## src/rtl/ca_scroll_renderer.sv

```systemverilog
// Scrolling 1-D elementary cellular automaton renderer: every cell row on screen
// is the next generation of the row above, and each frame starts one generation later.
`timescale 1ns/1ps
module ca_scroll_renderer #(
  parameter int         GRID_W    = 100,
  parameter int         LOG_CELL  = 2,
  parameter int         H_RES     = 640,
  parameter int         V_RES     = 480,
  parameter int         WRAP      = 1,
  parameter logic [7:0] RULE_INIT = 8'd30,
  parameter logic [5:0] ON_COLOR  = 6'b101100,
  parameter logic [5:0] OFF_COLOR = 6'b000000
) (
  input  logic        clk,
  input  logic        reset,
  input  logic [9:0]  pix_x,
  input  logic [9:0]  pix_y,
  input  logic        video_active,
  input  logic [7:0]  rule_in,
  input  logic        pause,
  input  logic        reseed,
  output logic [5:0]  rgb,
  output logic        cell_on,
  output logic        busy,
  output logic [15:0] gen_count
);

  localparam int CELL     = 1 << LOG_CELL;
  localparam int GRID_PIX = GRID_W * CELL;
  localparam int PAD      = (H_RES - GRID_PIX) / 2;
  localparam int CW       = $clog2(GRID_W);

  localparam logic [GRID_W-1:0] SEED     = {{(GRID_W-1){1'b0}}, 1'b1} << (GRID_W / 2);
  localparam logic [9:0]        ROW_MASK = 10'(CELL - 1);
  localparam logic [9:0]        LAST_Y   = 10'(V_RES - 1);
  localparam logic [CW-1:0]     LAST_K   = CW'(GRID_W - 1);

  localparam logic [1:0] S_IDLE    = 2'd0;
  localparam logic [1:0] S_COMPUTE = 2'd1;
  localparam logic [1:0] S_SWAP    = 2'd2;

  logic [1:0]        state_q, state_d;
  logic [CW-1:0]     k_q, k_d;
  logic [GRID_W-1:0] nxt_q, nxt_d;
  logic [GRID_W-1:0] row_q, row_d;
  logic [GRID_W-1:0] top_q, top_d;
  logic [15:0]       gen_q, gen_d;
  logic [7:0]        rule_q, rule_d;
  logic              first_q, first_d;
  logic              pend_q, pend_d;
  logic              va_q, va_d;
  logic              busy_q, busy_d;
  logic              cell_on_q, cell_on_d;
  logic [5:0]        rgb_q, rgb_d;

  logic [11:0]       dx_s;
  logic [CW-1:0]     cell_s;
  logic              in_grid_s;
  logic              line_end_s;
  logic              frame_end_s;
  logic              row_end_s;
  logic              l_s, c_s, r_s;

  // Left of the grid dx wraps to a value far above GRID_PIX, so one compare bounds both sides.
  always_comb begin
    dx_s      = {2'b00, pix_x} - 12'(PAD);
    in_grid_s = video_active && (dx_s < 12'(GRID_PIX));
    cell_s    = CW'(dx_s >> LOG_CELL);
    cell_on_d = in_grid_s && row_q[cell_s];
    if (cell_on_d) begin
      rgb_d = ON_COLOR;
    end else if (in_grid_s) begin
      rgb_d = OFF_COLOR;
    end else begin
      rgb_d = 6'd0;
    end
  end

  always_comb begin
    va_d        = video_active;
    line_end_s  = va_q && !video_active;
    frame_end_s = line_end_s && (pix_y == LAST_Y);
    row_end_s   = ((pix_y & ROW_MASK) == ROW_MASK) && (pix_y != LAST_Y);

    c_s = row_q[k_q];
    if (k_q == {CW{1'b0}}) begin
      l_s = (WRAP != 0) ? row_q[GRID_W-1] : 1'b0;
    end else begin
      l_s = row_q[k_q - CW'(1)];
    end
    if (k_q == LAST_K) begin
      r_s = (WRAP != 0) ? row_q[0] : 1'b0;
    end else begin
      r_s = row_q[k_q + CW'(1)];
    end

    state_d = state_q;
    k_d     = k_q;
    nxt_d   = nxt_q;
    row_d   = row_q;
    top_d   = top_q;
    gen_d   = gen_q;
    rule_d  = rule_q;
    first_d = first_q;
    pend_d  = pend_q | reseed;

    case (state_q)
      S_IDLE: begin
        if (line_end_s && row_end_s) begin
          state_d = S_COMPUTE;
          k_d     = {CW{1'b0}};
          first_d = (pix_y == ROW_MASK);
        end else begin
          state_d = S_IDLE;
        end
      end
      S_COMPUTE: begin
        nxt_d[k_q] = rule_q[{l_s, c_s, r_s}];
        if (k_q == LAST_K) begin
          state_d = S_SWAP;
        end else begin
          k_d = k_q + CW'(1);
        end
      end
      S_SWAP: begin
        row_d   = nxt_q;
        state_d = S_IDLE;
        // Only the first row of a frame seeds the next frame, and only when not paused.
        if (first_q && !pause) begin
          top_d = nxt_q;
          gen_d = gen_q + 16'd1;
        end else begin
          top_d = top_q;
        end
      end
      default: begin
        state_d = S_IDLE;
      end
    endcase

    if (frame_end_s) begin
      rule_d = rule_in;
      pend_d = reseed;
      if (pend_q) begin
        top_d = SEED;
        row_d = SEED;
        gen_d = 16'd0;
      end else begin
        row_d = top_q;
      end
    end else begin
      rule_d = rule_q;
    end

    busy_d = (state_d != S_IDLE);
  end

  always_ff @(posedge clk) begin
    if (reset) begin
      state_q   <= S_IDLE;
      k_q       <= {CW{1'b0}};
      nxt_q     <= {GRID_W{1'b0}};
      row_q     <= SEED;
      top_q     <= SEED;
      gen_q     <= 16'd0;
      rule_q    <= RULE_INIT;
      first_q   <= 1'b0;
      pend_q    <= 1'b0;
      va_q      <= 1'b0;
      busy_q    <= 1'b0;
      cell_on_q <= 1'b0;
      rgb_q     <= 6'd0;
    end else begin
      state_q   <= state_d;
      k_q       <= k_d;
      nxt_q     <= nxt_d;
      row_q     <= row_d;
      top_q     <= top_d;
      gen_q     <= gen_d;
      rule_q    <= rule_d;
      first_q   <= first_d;
      pend_q    <= pend_d;
      va_q      <= va_d;
      busy_q    <= busy_d;
      cell_on_q <= cell_on_d;
      rgb_q     <= rgb_d;
    end
  end

  assign rgb       = rgb_q;
  assign cell_on   = cell_on_q;
  assign busy      = busy_q;
  assign gen_count = gen_q;

endmodule
```

## config.mk

```make
export PLATFORM = asap7
export DESIGN_NAME = ca_scroll_renderer
export DESIGN_NICKNAME = d
export VERILOG_FILES = /design/src/rtl/ca_scroll_renderer.sv
export SDC_FILE = /design/constraint.sdc
export NUM_CORES = 1
export LEC_CHECK = 0
export BUFFER_PORTS_ARGS = -buffer_cell BUFx2_ASAP7_75t_R
export CAP_MARGIN = 20
export CORE_MARGIN = 0.75
export CORE_UTILIZATION = 26
export CORNER = WC
export CTS_CLUSTER_DIAMETER = 20
export DETAILED_ROUTE_END_ITERATION = 8
export PLACE_DENSITY = 0.43
export SETUP_SLACK_MARGIN = 50.0
export SLEW_MARGIN = 20
export SYNTH_ARGS = -nofsm -noshare
export SYNTH_HDL_FRONTEND = slang
export SYNTH_SLANG_ARGS = --single-unit
```

## constraint.sdc

```tcl
# times in ps, capacitances in fF
create_clock -name clk -period 2520 [get_ports clk]
set_clock_uncertainty 5 [all_clocks]
set_input_delay 756 -clock clk [delete_from_list [all_inputs] [get_ports clk]]
set_output_delay 756 -clock clk [all_outputs]
set_load 0.5 [all_outputs]
```

**Word level (Yosys, flattened, before mapping)**

Cells that the tools add are included.

- Register bits: 344
- Bits of input ports: 33
- Output and inout port bits: 24
- Logic and storage cells: 85

- Add/subtract/negate cells: 4
- Order comparisons: 7
- Equality and inequality tests: 9
- Reduce and logical (&&, ||, !) cells: 17
- Bitwise operators: 1
- Muxes and demuxes: 34

Operator list:

| cell | count |
|---|---|
| $mux 100 | 7 |
| $bwmux 100 | 1 |
| $mux 16 | 4 |
| $lt 7x8->1 const B | 4 |
| $bmux 1 s7 | 4 |
| $add 16x1->16 const B | 1 |
| $mux 7 | 2 |
| $pmux 7 s2 | 1 |
| $lt 12x9->1 const B | 1 |
| $sub 10x7->11 const B | 1 |
| $eq 10x2->1 const B | 1 |
| $eq 10x9->1 const B | 1 |
| $mux 1 | 10 |
| $ne 10x9->1 const B | 1 |
| $logic_and 1x1->1 | 8 |
| $add 7x1->7 const B | 1 |
| $demux 1 s7 | 1 |
| $eq 7x7->1 const B | 1 |
| $ge 7x1->1 const B | 1 |
| $logic_not 7->1 | 1 |
| $sub 7x1->7 const B | 1 |
| $mux 6 | 1 |
| $reduce_bool 2->1 | 3 |
| $eq 2x2->1 const B | 2 |
| 11 further kinds | 13 |

**Depth between registers and ports, before layout**

Gate-level depths: netlist of the first run.

- Word-level depth: 7
- Depth in mapped cells: 16
- Mapped depth without buffers: 10

**Worst setup path after synthesis of the first run**

OpenSTA, ideal clock, no wires.

- Path type: in2reg
- From: in pause
- To: reg gen_q[15], in the netlist gen_count[15]
- Stages on the path: 10
- Required time: 2486.8 ps
- Setup time: 28.2 ps
- Path slack: 1167.3 ps
- Buffers on the path: 1
- Data arrival time: 1319.5 ps
- Path through: OR4x1 > BUFx2 > OR4x1 > OR3x1 > OR5x1 > OR3x1 > OR3x1 > OR3x1 > XNOR2x1 > AND2x2

- Cells in the longest elaborated chain, start to end: 6

RTL lines:

| what | RTL line | source |
|---|---|---|
| start: declaration | 20 | `input logic pause,` |
| $logic_not 1->1 (*) | 129 | `if (first_q && !pause) begin` |
| $logic_and 1x1->1 (*) | 129 |  |
| $mux 16 (*) | 129 |  |
| $mux 16 (*) | 107 | `case (state_q)` |
| $mux 16 | 144 | `if (pend_q) begin` |
| $mux 16 (*) | 141 | `if (frame_end_s) begin` |
| end signal: assignment | 179 | `gen_q <= gen_d;` |
| end: declaration | 47 | `logic [15:0] gen_q, gen_d;` |

Mark *: on every way between the ends. The rest lies on a longest branch, timed or not.
A chain may end at the register's enable or synchronous reset.

**Final worst setup path of the first run**

- From: reg k_q[1]
- To: reg nxt_q[36]

- Cells in the longest elaborated chain, start to end: 7
- Elaborated cells on any way between the ends: 20
- Those cells by class: 2 x add/sub; 2 x order compare; 1 x eq/ne; 13 x mux; 2 x reduce/logical

RTL lines:

| what | RTL line | source |
|---|---|---|
| start: declaration | 43 | `logic [CW-1:0] k_q, k_d;` |
| start signal: assignment | 161 | `k_q <= {CW{1'b0}};` |
| start signal: assignment | 175 | `k_q <= k_d;` |
| $add 7x1->7 / $sub 7x1->7 (equally long branches) | 94, 89 |  |
| $bmux 1 s7 (on tied branches) | 94, 89 |  |
| $mux 1 (on tied branches) | 94, 89 |  |
| $mux 1 (on tied branches) | 91, 86 |  |
| $bmux 1 s3 | 118 | `nxt_d[k_q] = rule_q[{l_s, c_s, r_s}];` |
| $mux 1 (implied by the code) | 118 |  |
| $bwmux 100 (*) | 118 |  |
| end signal: assignment | 162 | `nxt_q <= {GRID_W{1'b0}};` |
| end signal: assignment | 176 | `nxt_q <= nxt_d;` |
| end: declaration | 44 | `logic [GRID_W-1:0] nxt_q, nxt_d;` |

Mark *: on every way between the ends. The rest lies on a longest branch, timed or not. The select of a mux whose other input is x is not followed.

==> impl_metrics.json, run 1 <==
{
  "routed_wl_mm": 9.04,
  "overflow": 0,
  "syn2layout_area_growth_pct": 1.49,
  "crit_type": "reg -> reg",
  "synthCells": 2631,
  "grt_max_degree": 72,
  "cts_resized": 0,
  "drt_iter0_markers": 543,
  "drc": 0,
  "maxSlewViolCount": 0,
  "hp-start": "top_q[43]",
  "cp_cell_sequence": "BUFx5 > BUFx5 > OR4x1 > XNOR2x2 > OA211x2 > OR4x1 > OA211x2 > OA211x2 > AOI21x1 > BUFx5 > BUFx2 > AOI221x1",
  "critical-path-slowest-cell": "DFFHQNx3",
  "die_w_um": 36.6,
  "layout_common_cells": "DFFHQNx1, NAND2x1, AO21x1",
  "maxCapViolations": 0,
  "synth_adder_area_share": 0,
  "tightestPinTransition_ps": 247,
  "finalSetupViolCount": 0,
  "cts_tree": "built",
  "drive_gt1_frac": 0.287,
  "dpl.cell_count": 2723,
  "ctsHoldBuffers": 0,
  "ios": 57,
  "firstDrtPassIters": 4,
  "cts.path.max_buffers": 3,
  "slowest_delay_ps": 168,
  "coreArea_um2": 1220,
  "power_density_nw_per_um2": 783,
  "status": "complete, no violations",
  "power_leakage_nw": 4470,
  "cts_setup_buffers": 0,
  "hold_path_class": "reg -> reg",
  "dp_slack_ps": 1092,
  "io_buffers": 51,
  "fin_nets": 2467,
  "synth_seq_cells": 338,
  "final.setup.tns_ps": 0,
  "synthFlopType": "DFFHQNx1",
  "ir_drop_uv": 377,
  "grt_pass1_vias": 20800,
  "clock.fmax_mhz": 775,
  "worstSetupEndpointType": "flop",
  "clkLatencyLatePin_ps": 138,
  "worst_slack_ps": 1229,
  "critical_path_arrival_ps": 1404,
  "dieArea_um2": 1340,
  "numCtsBuffers": 23,
  "hpwlAfterDp_mm": 5.94,
  "worstPathMaxFanout": 70,
  "final_common_cell": "DFFHQNx1",
  "ys.warnings.count": 1,
  "rows": 129,
  "synth_comb_area_leader": "compound AO/OA/AOI/OAI gates",
  "htree_levels": 1,
  "synthSimpleGateAreaFrac": 0.216,
  "grt_first_pass_wirelength_mm": 13.0,
  "vias": 23200,
  "synthXorXnorAreaFrac": 0.0121,
  "r2r_start": "k_q[1]",
  "gp_congestion": 0.590,
  "hold_viol_final": 0,
  "fin_crit_ps": 1291,
  "ys_types": 37,
  "fin_crit_sh": 0.512,
  "yosysSeqAreaShare": 0.308,
  "clockRootBuffer": "BUFx8",
  "grt_usage": 0.0779,
  "start_util": 0.262,
  "async_flop_share": 0,
  "holdWs_ps": 85.0,
  "m3WireLength_mm": 4.42,
  "max-slew-margin-rel": 0.227,
  "cts.sinks": 338,
  "drtAntennaViolNets": 0,
  "place_area_um2": 313,
  "route.m4.wl_um": 594,
  "critPathLaunchType": "flop",
  "syn_area_um2": 320,
  "viasPerCell": 8.38,
  "critPathTopFamily": "buffers and inverters",
  "crit_start": "k_q[1]",
  "rsz0062_at_grt": "no",
  "crit_buf_inv": 4,
  "fin_cells": 2773,
  "final_area_um2": 325,
  "avgSynthCellArea_um2": 0.122,
  "wl_m2_mm": 3.89,
  "worstPathRequired_ps": 2633,
  "antennaDiodeCount": 0,
  "synth_compound_area_frac": 0.352,
  "die_y_um": 36.6,
  "path_clk_slew_ps": 24,
  "wl_per_cell_um": 3.26
}
[final timing paths]
| path | slack [ps] | cells after the start | to |
|---|---|---|---|
| worst max-delay path | 1229 | 12 | nxt_q[36] |
| worst min-delay path | 85 | 2 | row_q[43] |
| worst max register to register | 1229 | 12 | nxt_q[36] |
| worst min register to register | 85 | 2 | row_q[43] |
[power breakdown]
part / leakage (nW) / switching (mW) / internal (mW)
combinational: 3400 / 0.00778 / 0.00395
clock: 216 / 0.0483 / 0.0645
sequential: 853 / 0.0000997 / 0.125
total: 4470 / 0.0561 / 0.194
[cell usage after synthesis (2+ instances only)]
cell type | instances | share of area
INVx1 | 234 | 0.032
BUFx4f | 13 | 0.0047
OR3x1 | 45 | 0.012
NOR2x1 | 193 | 0.053
OAI21x1 | 19 | 0.0069
AND4x1 | 5 | 0.0016
AND2x2 | 125 | 0.034
AO222x2 | 5 | 0.0027
BUFx6f | 12 | 0.0055
NAND2x1 | 307 | 0.084
AOI21x1 | 118 | 0.043
BUFx3 | 10 | 0.0027
AO221x1 | 11 | 0.0050
OA211x2 | 234 | 0.085
AND3x1 | 51 | 0.014
DFFHQNx1 | 338 | 0.31
BUFx2 | 294 | 0.067
OR5x1 | 9 | 0.0033
OAI22x1 | 4 | 0.0018
XOR2x2 | 2 | 0.0010
AO21x1 | 264 | 0.072
OR2x2 | 19 | 0.0052
AO32x1 | 6 | 0.0022
XNOR2x2 | 21 | 0.011
AOI221x1 | 100 | 0.064
OA21x2 | 40 | 0.013
NAND3x1 | 2 | 0.0010
AOI211x1 | 12 | 0.0066
OR4x1 | 22 | 0.0070
AO22x1 | 8 | 0.0033
OA22x2 | 102 | 0.046
[cell families after synthesis]
group,count (synthesis)
and+or+nand+nor,780
buffers and inverters,564
other,1
DFF,338
xor gates and xnor gates,24
AOI/OAI and AO/OA,924
[registers in the layout, indices dropped and copies added, names as in the netlist]
signal and flops:
busy 1, first_q 1, gen_count 16, k_q 7, nxt_q 100, pend_q 1
rgb 1, row_q 100, rule_q 8, state_q 2, top_q 100, va_q 1
[metal layers]
metal / up-vias / global-route usage
M6: 0 / 0
M1: 8660 / -
M5: 2 / 0.00919
M2: 13400 / 0.193
M3: 1083 / 0.160
M7: - / 0
M4: 98 / 0.0142
[metrics by stage]
step | util | power (mW)
2_1_floorplan | - | 0.143
3_5_place_dp | 0.256 | 0.145
6_report | 0.266 | 0.254
3_3_place_gp | 0.256 | 0.145
4_1_cts | 0.265 | 0.256
5_1_grt | 0.266 | 0.261
[worst min-delay path, delay by kind of cell, from the launching register on]
family	cells	cell delay, ps
compound gates	2	46
flops	1	77
[cell type report]
| type | instances | area, µm² |
|---|---|---|
| well taps | 323 | 9.42 |
| clock buffers | 37 | 9.80 |
| flip-flops and latches | 338 | 98.6 |
| fillers | 5371 | 896 |
| inverters | 235 | 10.3 |
| tie cells | 3 | 0.131 |
| clock inverters | 4 | 0.598 |
| multi-input cells | 1728 | 186 |
| repair buffers | 105 | 10.3 |
Note: power is estimated with default switching activity, not from simulation.
==> run 2, diff against run 1 <==
ABC_AREA = 1   (was default)
clock period = 1200 ps   (was 2520 ps; I/O delays follow)
==> run 2 against run 1 <==
  * Synthesized cell count increased by 1.1%
  * Non-clock buffer count increased by 5
  * Sequential share of layout area increased by 1.5 points
  * Sequential cell count unchanged
  * Register-to-register slack got worse by 1100 ps
  * Largest cell class unchanged
  * Clock-buffer cell count decreased by 1
  * Total power increased by 100%
  * Worst hold slack improved by 7.6 ps
  * Design area decreased by 4.8%
  * Combinational power increased by 130%
  * Area after synthesis decreased by 4.5%
==> impl_metrics.json, run 2 <==
{
  "status": "complete, no violations",
  "clock.fmax_mhz": 963,
  "final_common_cell": "AO21x1",
  "route.m4.wl_um": 431,
  "crit_type": "reg -> reg",
  "drc": 0,
  "cts_setup_buffers": 0,
  "holdWs_ps": 92.6,
  "clockRootBuffer": "BUFx8",
  "n_fill_cell": 5283,
  "numCtsBuffers": 22,
  "drt_iter0_markers": 399,
  "finalSetupViolCount": 0,
  "grt_usage": 0.0778,
  "synthCells": 2659,
  "routed_wl_mm": 8.45,
  "worstPathRequired_ps": 1315,
  "synth_top_area_frac": 0.322,
  "cts.path.max_buffers": 3,
  "synth_comb_area_leader": "compound AO/OA/AOI/OAI gates",
  "synth_compound_area_frac": 0.382,
  "start_util": 0.262,
  "synth_adder_area_share": 0,
  "dieArea_um2": 1280,
  "syn_area_um2": 306,
  "fin_crit_sh": 0.866,
  "worstSetupEndpointType": "flop",
  "synthXorXnorAreaFrac": 0.00944,
  "max-slew-margin-rel": 0.240,
  "async_flop_share": 0,
  "ir_drop_uv": 774,
  "power_leakage_nw": 4470,
  "cts_tree": "built",
  "fin_crit_ps": 1039,
  "maxSlewViolCount": 0,
  "m3WireLength_mm": 4.30,
  "viasPerCell": 7.81,
  "yosys.area.top_type": "DFFHQNx1",
  "synthTopCellsByArea": "DFFHQNx1, AO21x1, AOI21x1",
  "die_y_um": 35.8,
  "htree_levels": 1,
  "drive_gt1_frac": 0.243,
  "antennaDiodeCount": 0,
  "ios": 57,
  "drtAntennaViolNets": 0,
  "final_util": 0.265,
  "vias": 22100,
  "critPathLaunchType": "flop",
  "ys_types": 39,
  "power_density_nw_per_um2": 1650,
  "gp_congestion": 0.600,
  "grt_max_degree": 76,
  "tightestPinTransition_ps": 243,
  "wl_per_cell_um": 2.99,
  "critical_path_arrival_ps": 1154,
  "avgSynthCellArea_um2": 0.115,
  "grt_first_pass_wirelength_mm": 12.3,
  "grt_pass1_vias": 20000,
  "ys.warnings.count": 1,
  "synthSimpleGateAreaFrac": 0.155,
  "coreArea_um2": 1170,
  "synth.most_common_cell": "AO21x1",
  "hold_path_class": "reg -> reg",
  "top_regs": "nxt_q (100), row_q (100), top_q (100)",
  "firstDrtPassIters": 6,
  "syn2layout_area_growth_pct": 1.11,
  "cts.sinks": 338,
  "worstPathMaxFanout": 25,
  "maxCapViolations": 0,
  "io_buffers": 51,
  "ctsHoldBuffers": 0,
  "final.setup.tns_ps": 0,
  "layout_common_cells": "AO21x1, INVx1, DFFHQNx1",
  "synth_seq_cells": 338,
  "finalPower_mw": 0.511,
  "hold_viol_final": 0,
  "synthFlopType": "DFFHQNx1",
  "overflow": 0,
  "synthTopCellsByCount": "AO21x1, INVx1, DFFHQNx1",
  "cts_resized": 0,
  "die_w_um": 35.8,
  "rows": 126,
  "wl_m2_mm": 3.59,
  "yosysSeqAreaShare": 0.322,
  "clkLatencyLatePin_ps": 140,
  "hpwlAfterDp_mm": 5.67,
  "fin_nets": 2531,
  "path_clk_slew_ps": 22,
  "rsz0062_at_grt": "no"
}
-- run 2: changes by cell type in the layout (fill, tap and decap cells not counted), sizes merged, moves of 59 or more --
cell / delta
NOR2: -59
OAI21: +80
OA22: -97
AOI21: +138
INV: +118
AO21: +182
OA21: +117
OA211: -127
NAND2: -143
AOI221: -99
-- run 2: worst paths after layout --
| path | start | to | slack (ps) | cells past startpoint |
|---|---|---|---|---|
| worst max-delay path | k_q[1] | nxt_q[94] | 161 | 16 |
| worst min-delay path | gen_count[0] | gen_count[0] | 93 | 2 |
| worst max register to register | k_q[1] | nxt_q[94] | 161 | 16 |
| worst min register to register | gen_count[0] | gen_count[0] | 93 | 2 |
-- run 2: cell families (layout without fill, tap and decap cells) --
| family | count (synthesis) | in the layout |
|---|---|---|
| xor+xnor | 18 | 18 |
| flops | 338 | 338 |
| compound gates | 1121 | 1121 |
| buf+inv | 650 | 502 |
| other cells | 1 | 3 |
| simple gates | 531 | 531 |
-- run 2: through the flow --
| stage | worst slack (ps) | cells | instance area [µm²] |
|---|---|---|---|
| after detailed placement | 172 | 2788 | 300 |
| after floorplan | 348 | 2661 | 306 |
| final | 161 | 2829 | 309 |
| after CTS | 162 | 2827 | 309 |
| after global routing | 129 | 2829 | 309 |
| after global placement | 172 | 2788 | 300 |
-- run 2: where the power goes --
group | internal [mW] | switching (mW) | total [mW]
registers | 0.263 | 0.000279 | 0.264
clock network | 0.116 | 0.0962 | 0.212
logic | 0.0102 | 0.0210 | 0.0346
-- run 2: final cells by class --
| class | count | area [µm²] | area share |
|---|---|---|---|
| Multi-Input combinational cell | 1670 | 167 | 0.541 |
| Inverter | 353 | 15.8 | 0.0511 |
| Tie cell | 3 | 0.131 | 0.000424 |
| Clock buffer | 36 | 8.59 | 0.0278 |
| Tap cell | 316 | 9.21 | 0.0298 |
| Sequential cell | 338 | 98.6 | 0.319 |
| Clock inverter | 3 | 0.277 | 0.000896 |
| Timing Repair Buffer | 110 | 9.46 | 0.0306 |
-- run 2: per-layer routing --
layer | track usage | vias up | share of wire
M5 | 0.0101 | 2 | 0.015
M3 | 0.169 | 925 | 0.51
M6 | 0 | 2 | 0
M7 | 0 | - | 0.00071
M1 | - | 8402 | -
M2 | 0.187 | 12700 | 0.42
M4 | 0.00765 | 112 | 0.051
-- run 2: critical path, stage by stage, from the launching register on --
cell and delay [ps]:
DFFHQNx1 153, XOR2x2 177, BUFx2 106, NOR2x1 40, OAI21x1 27, NAND2x1 22, AOI21x1 19, INVx1 20
OAI21x1 22, OAI21x1 21, AOI21x1 60, OAI21x1 30, OAI21x1 30, NOR2x2 23, NOR2x2 110, BUFx2 110
AOI21x1 26
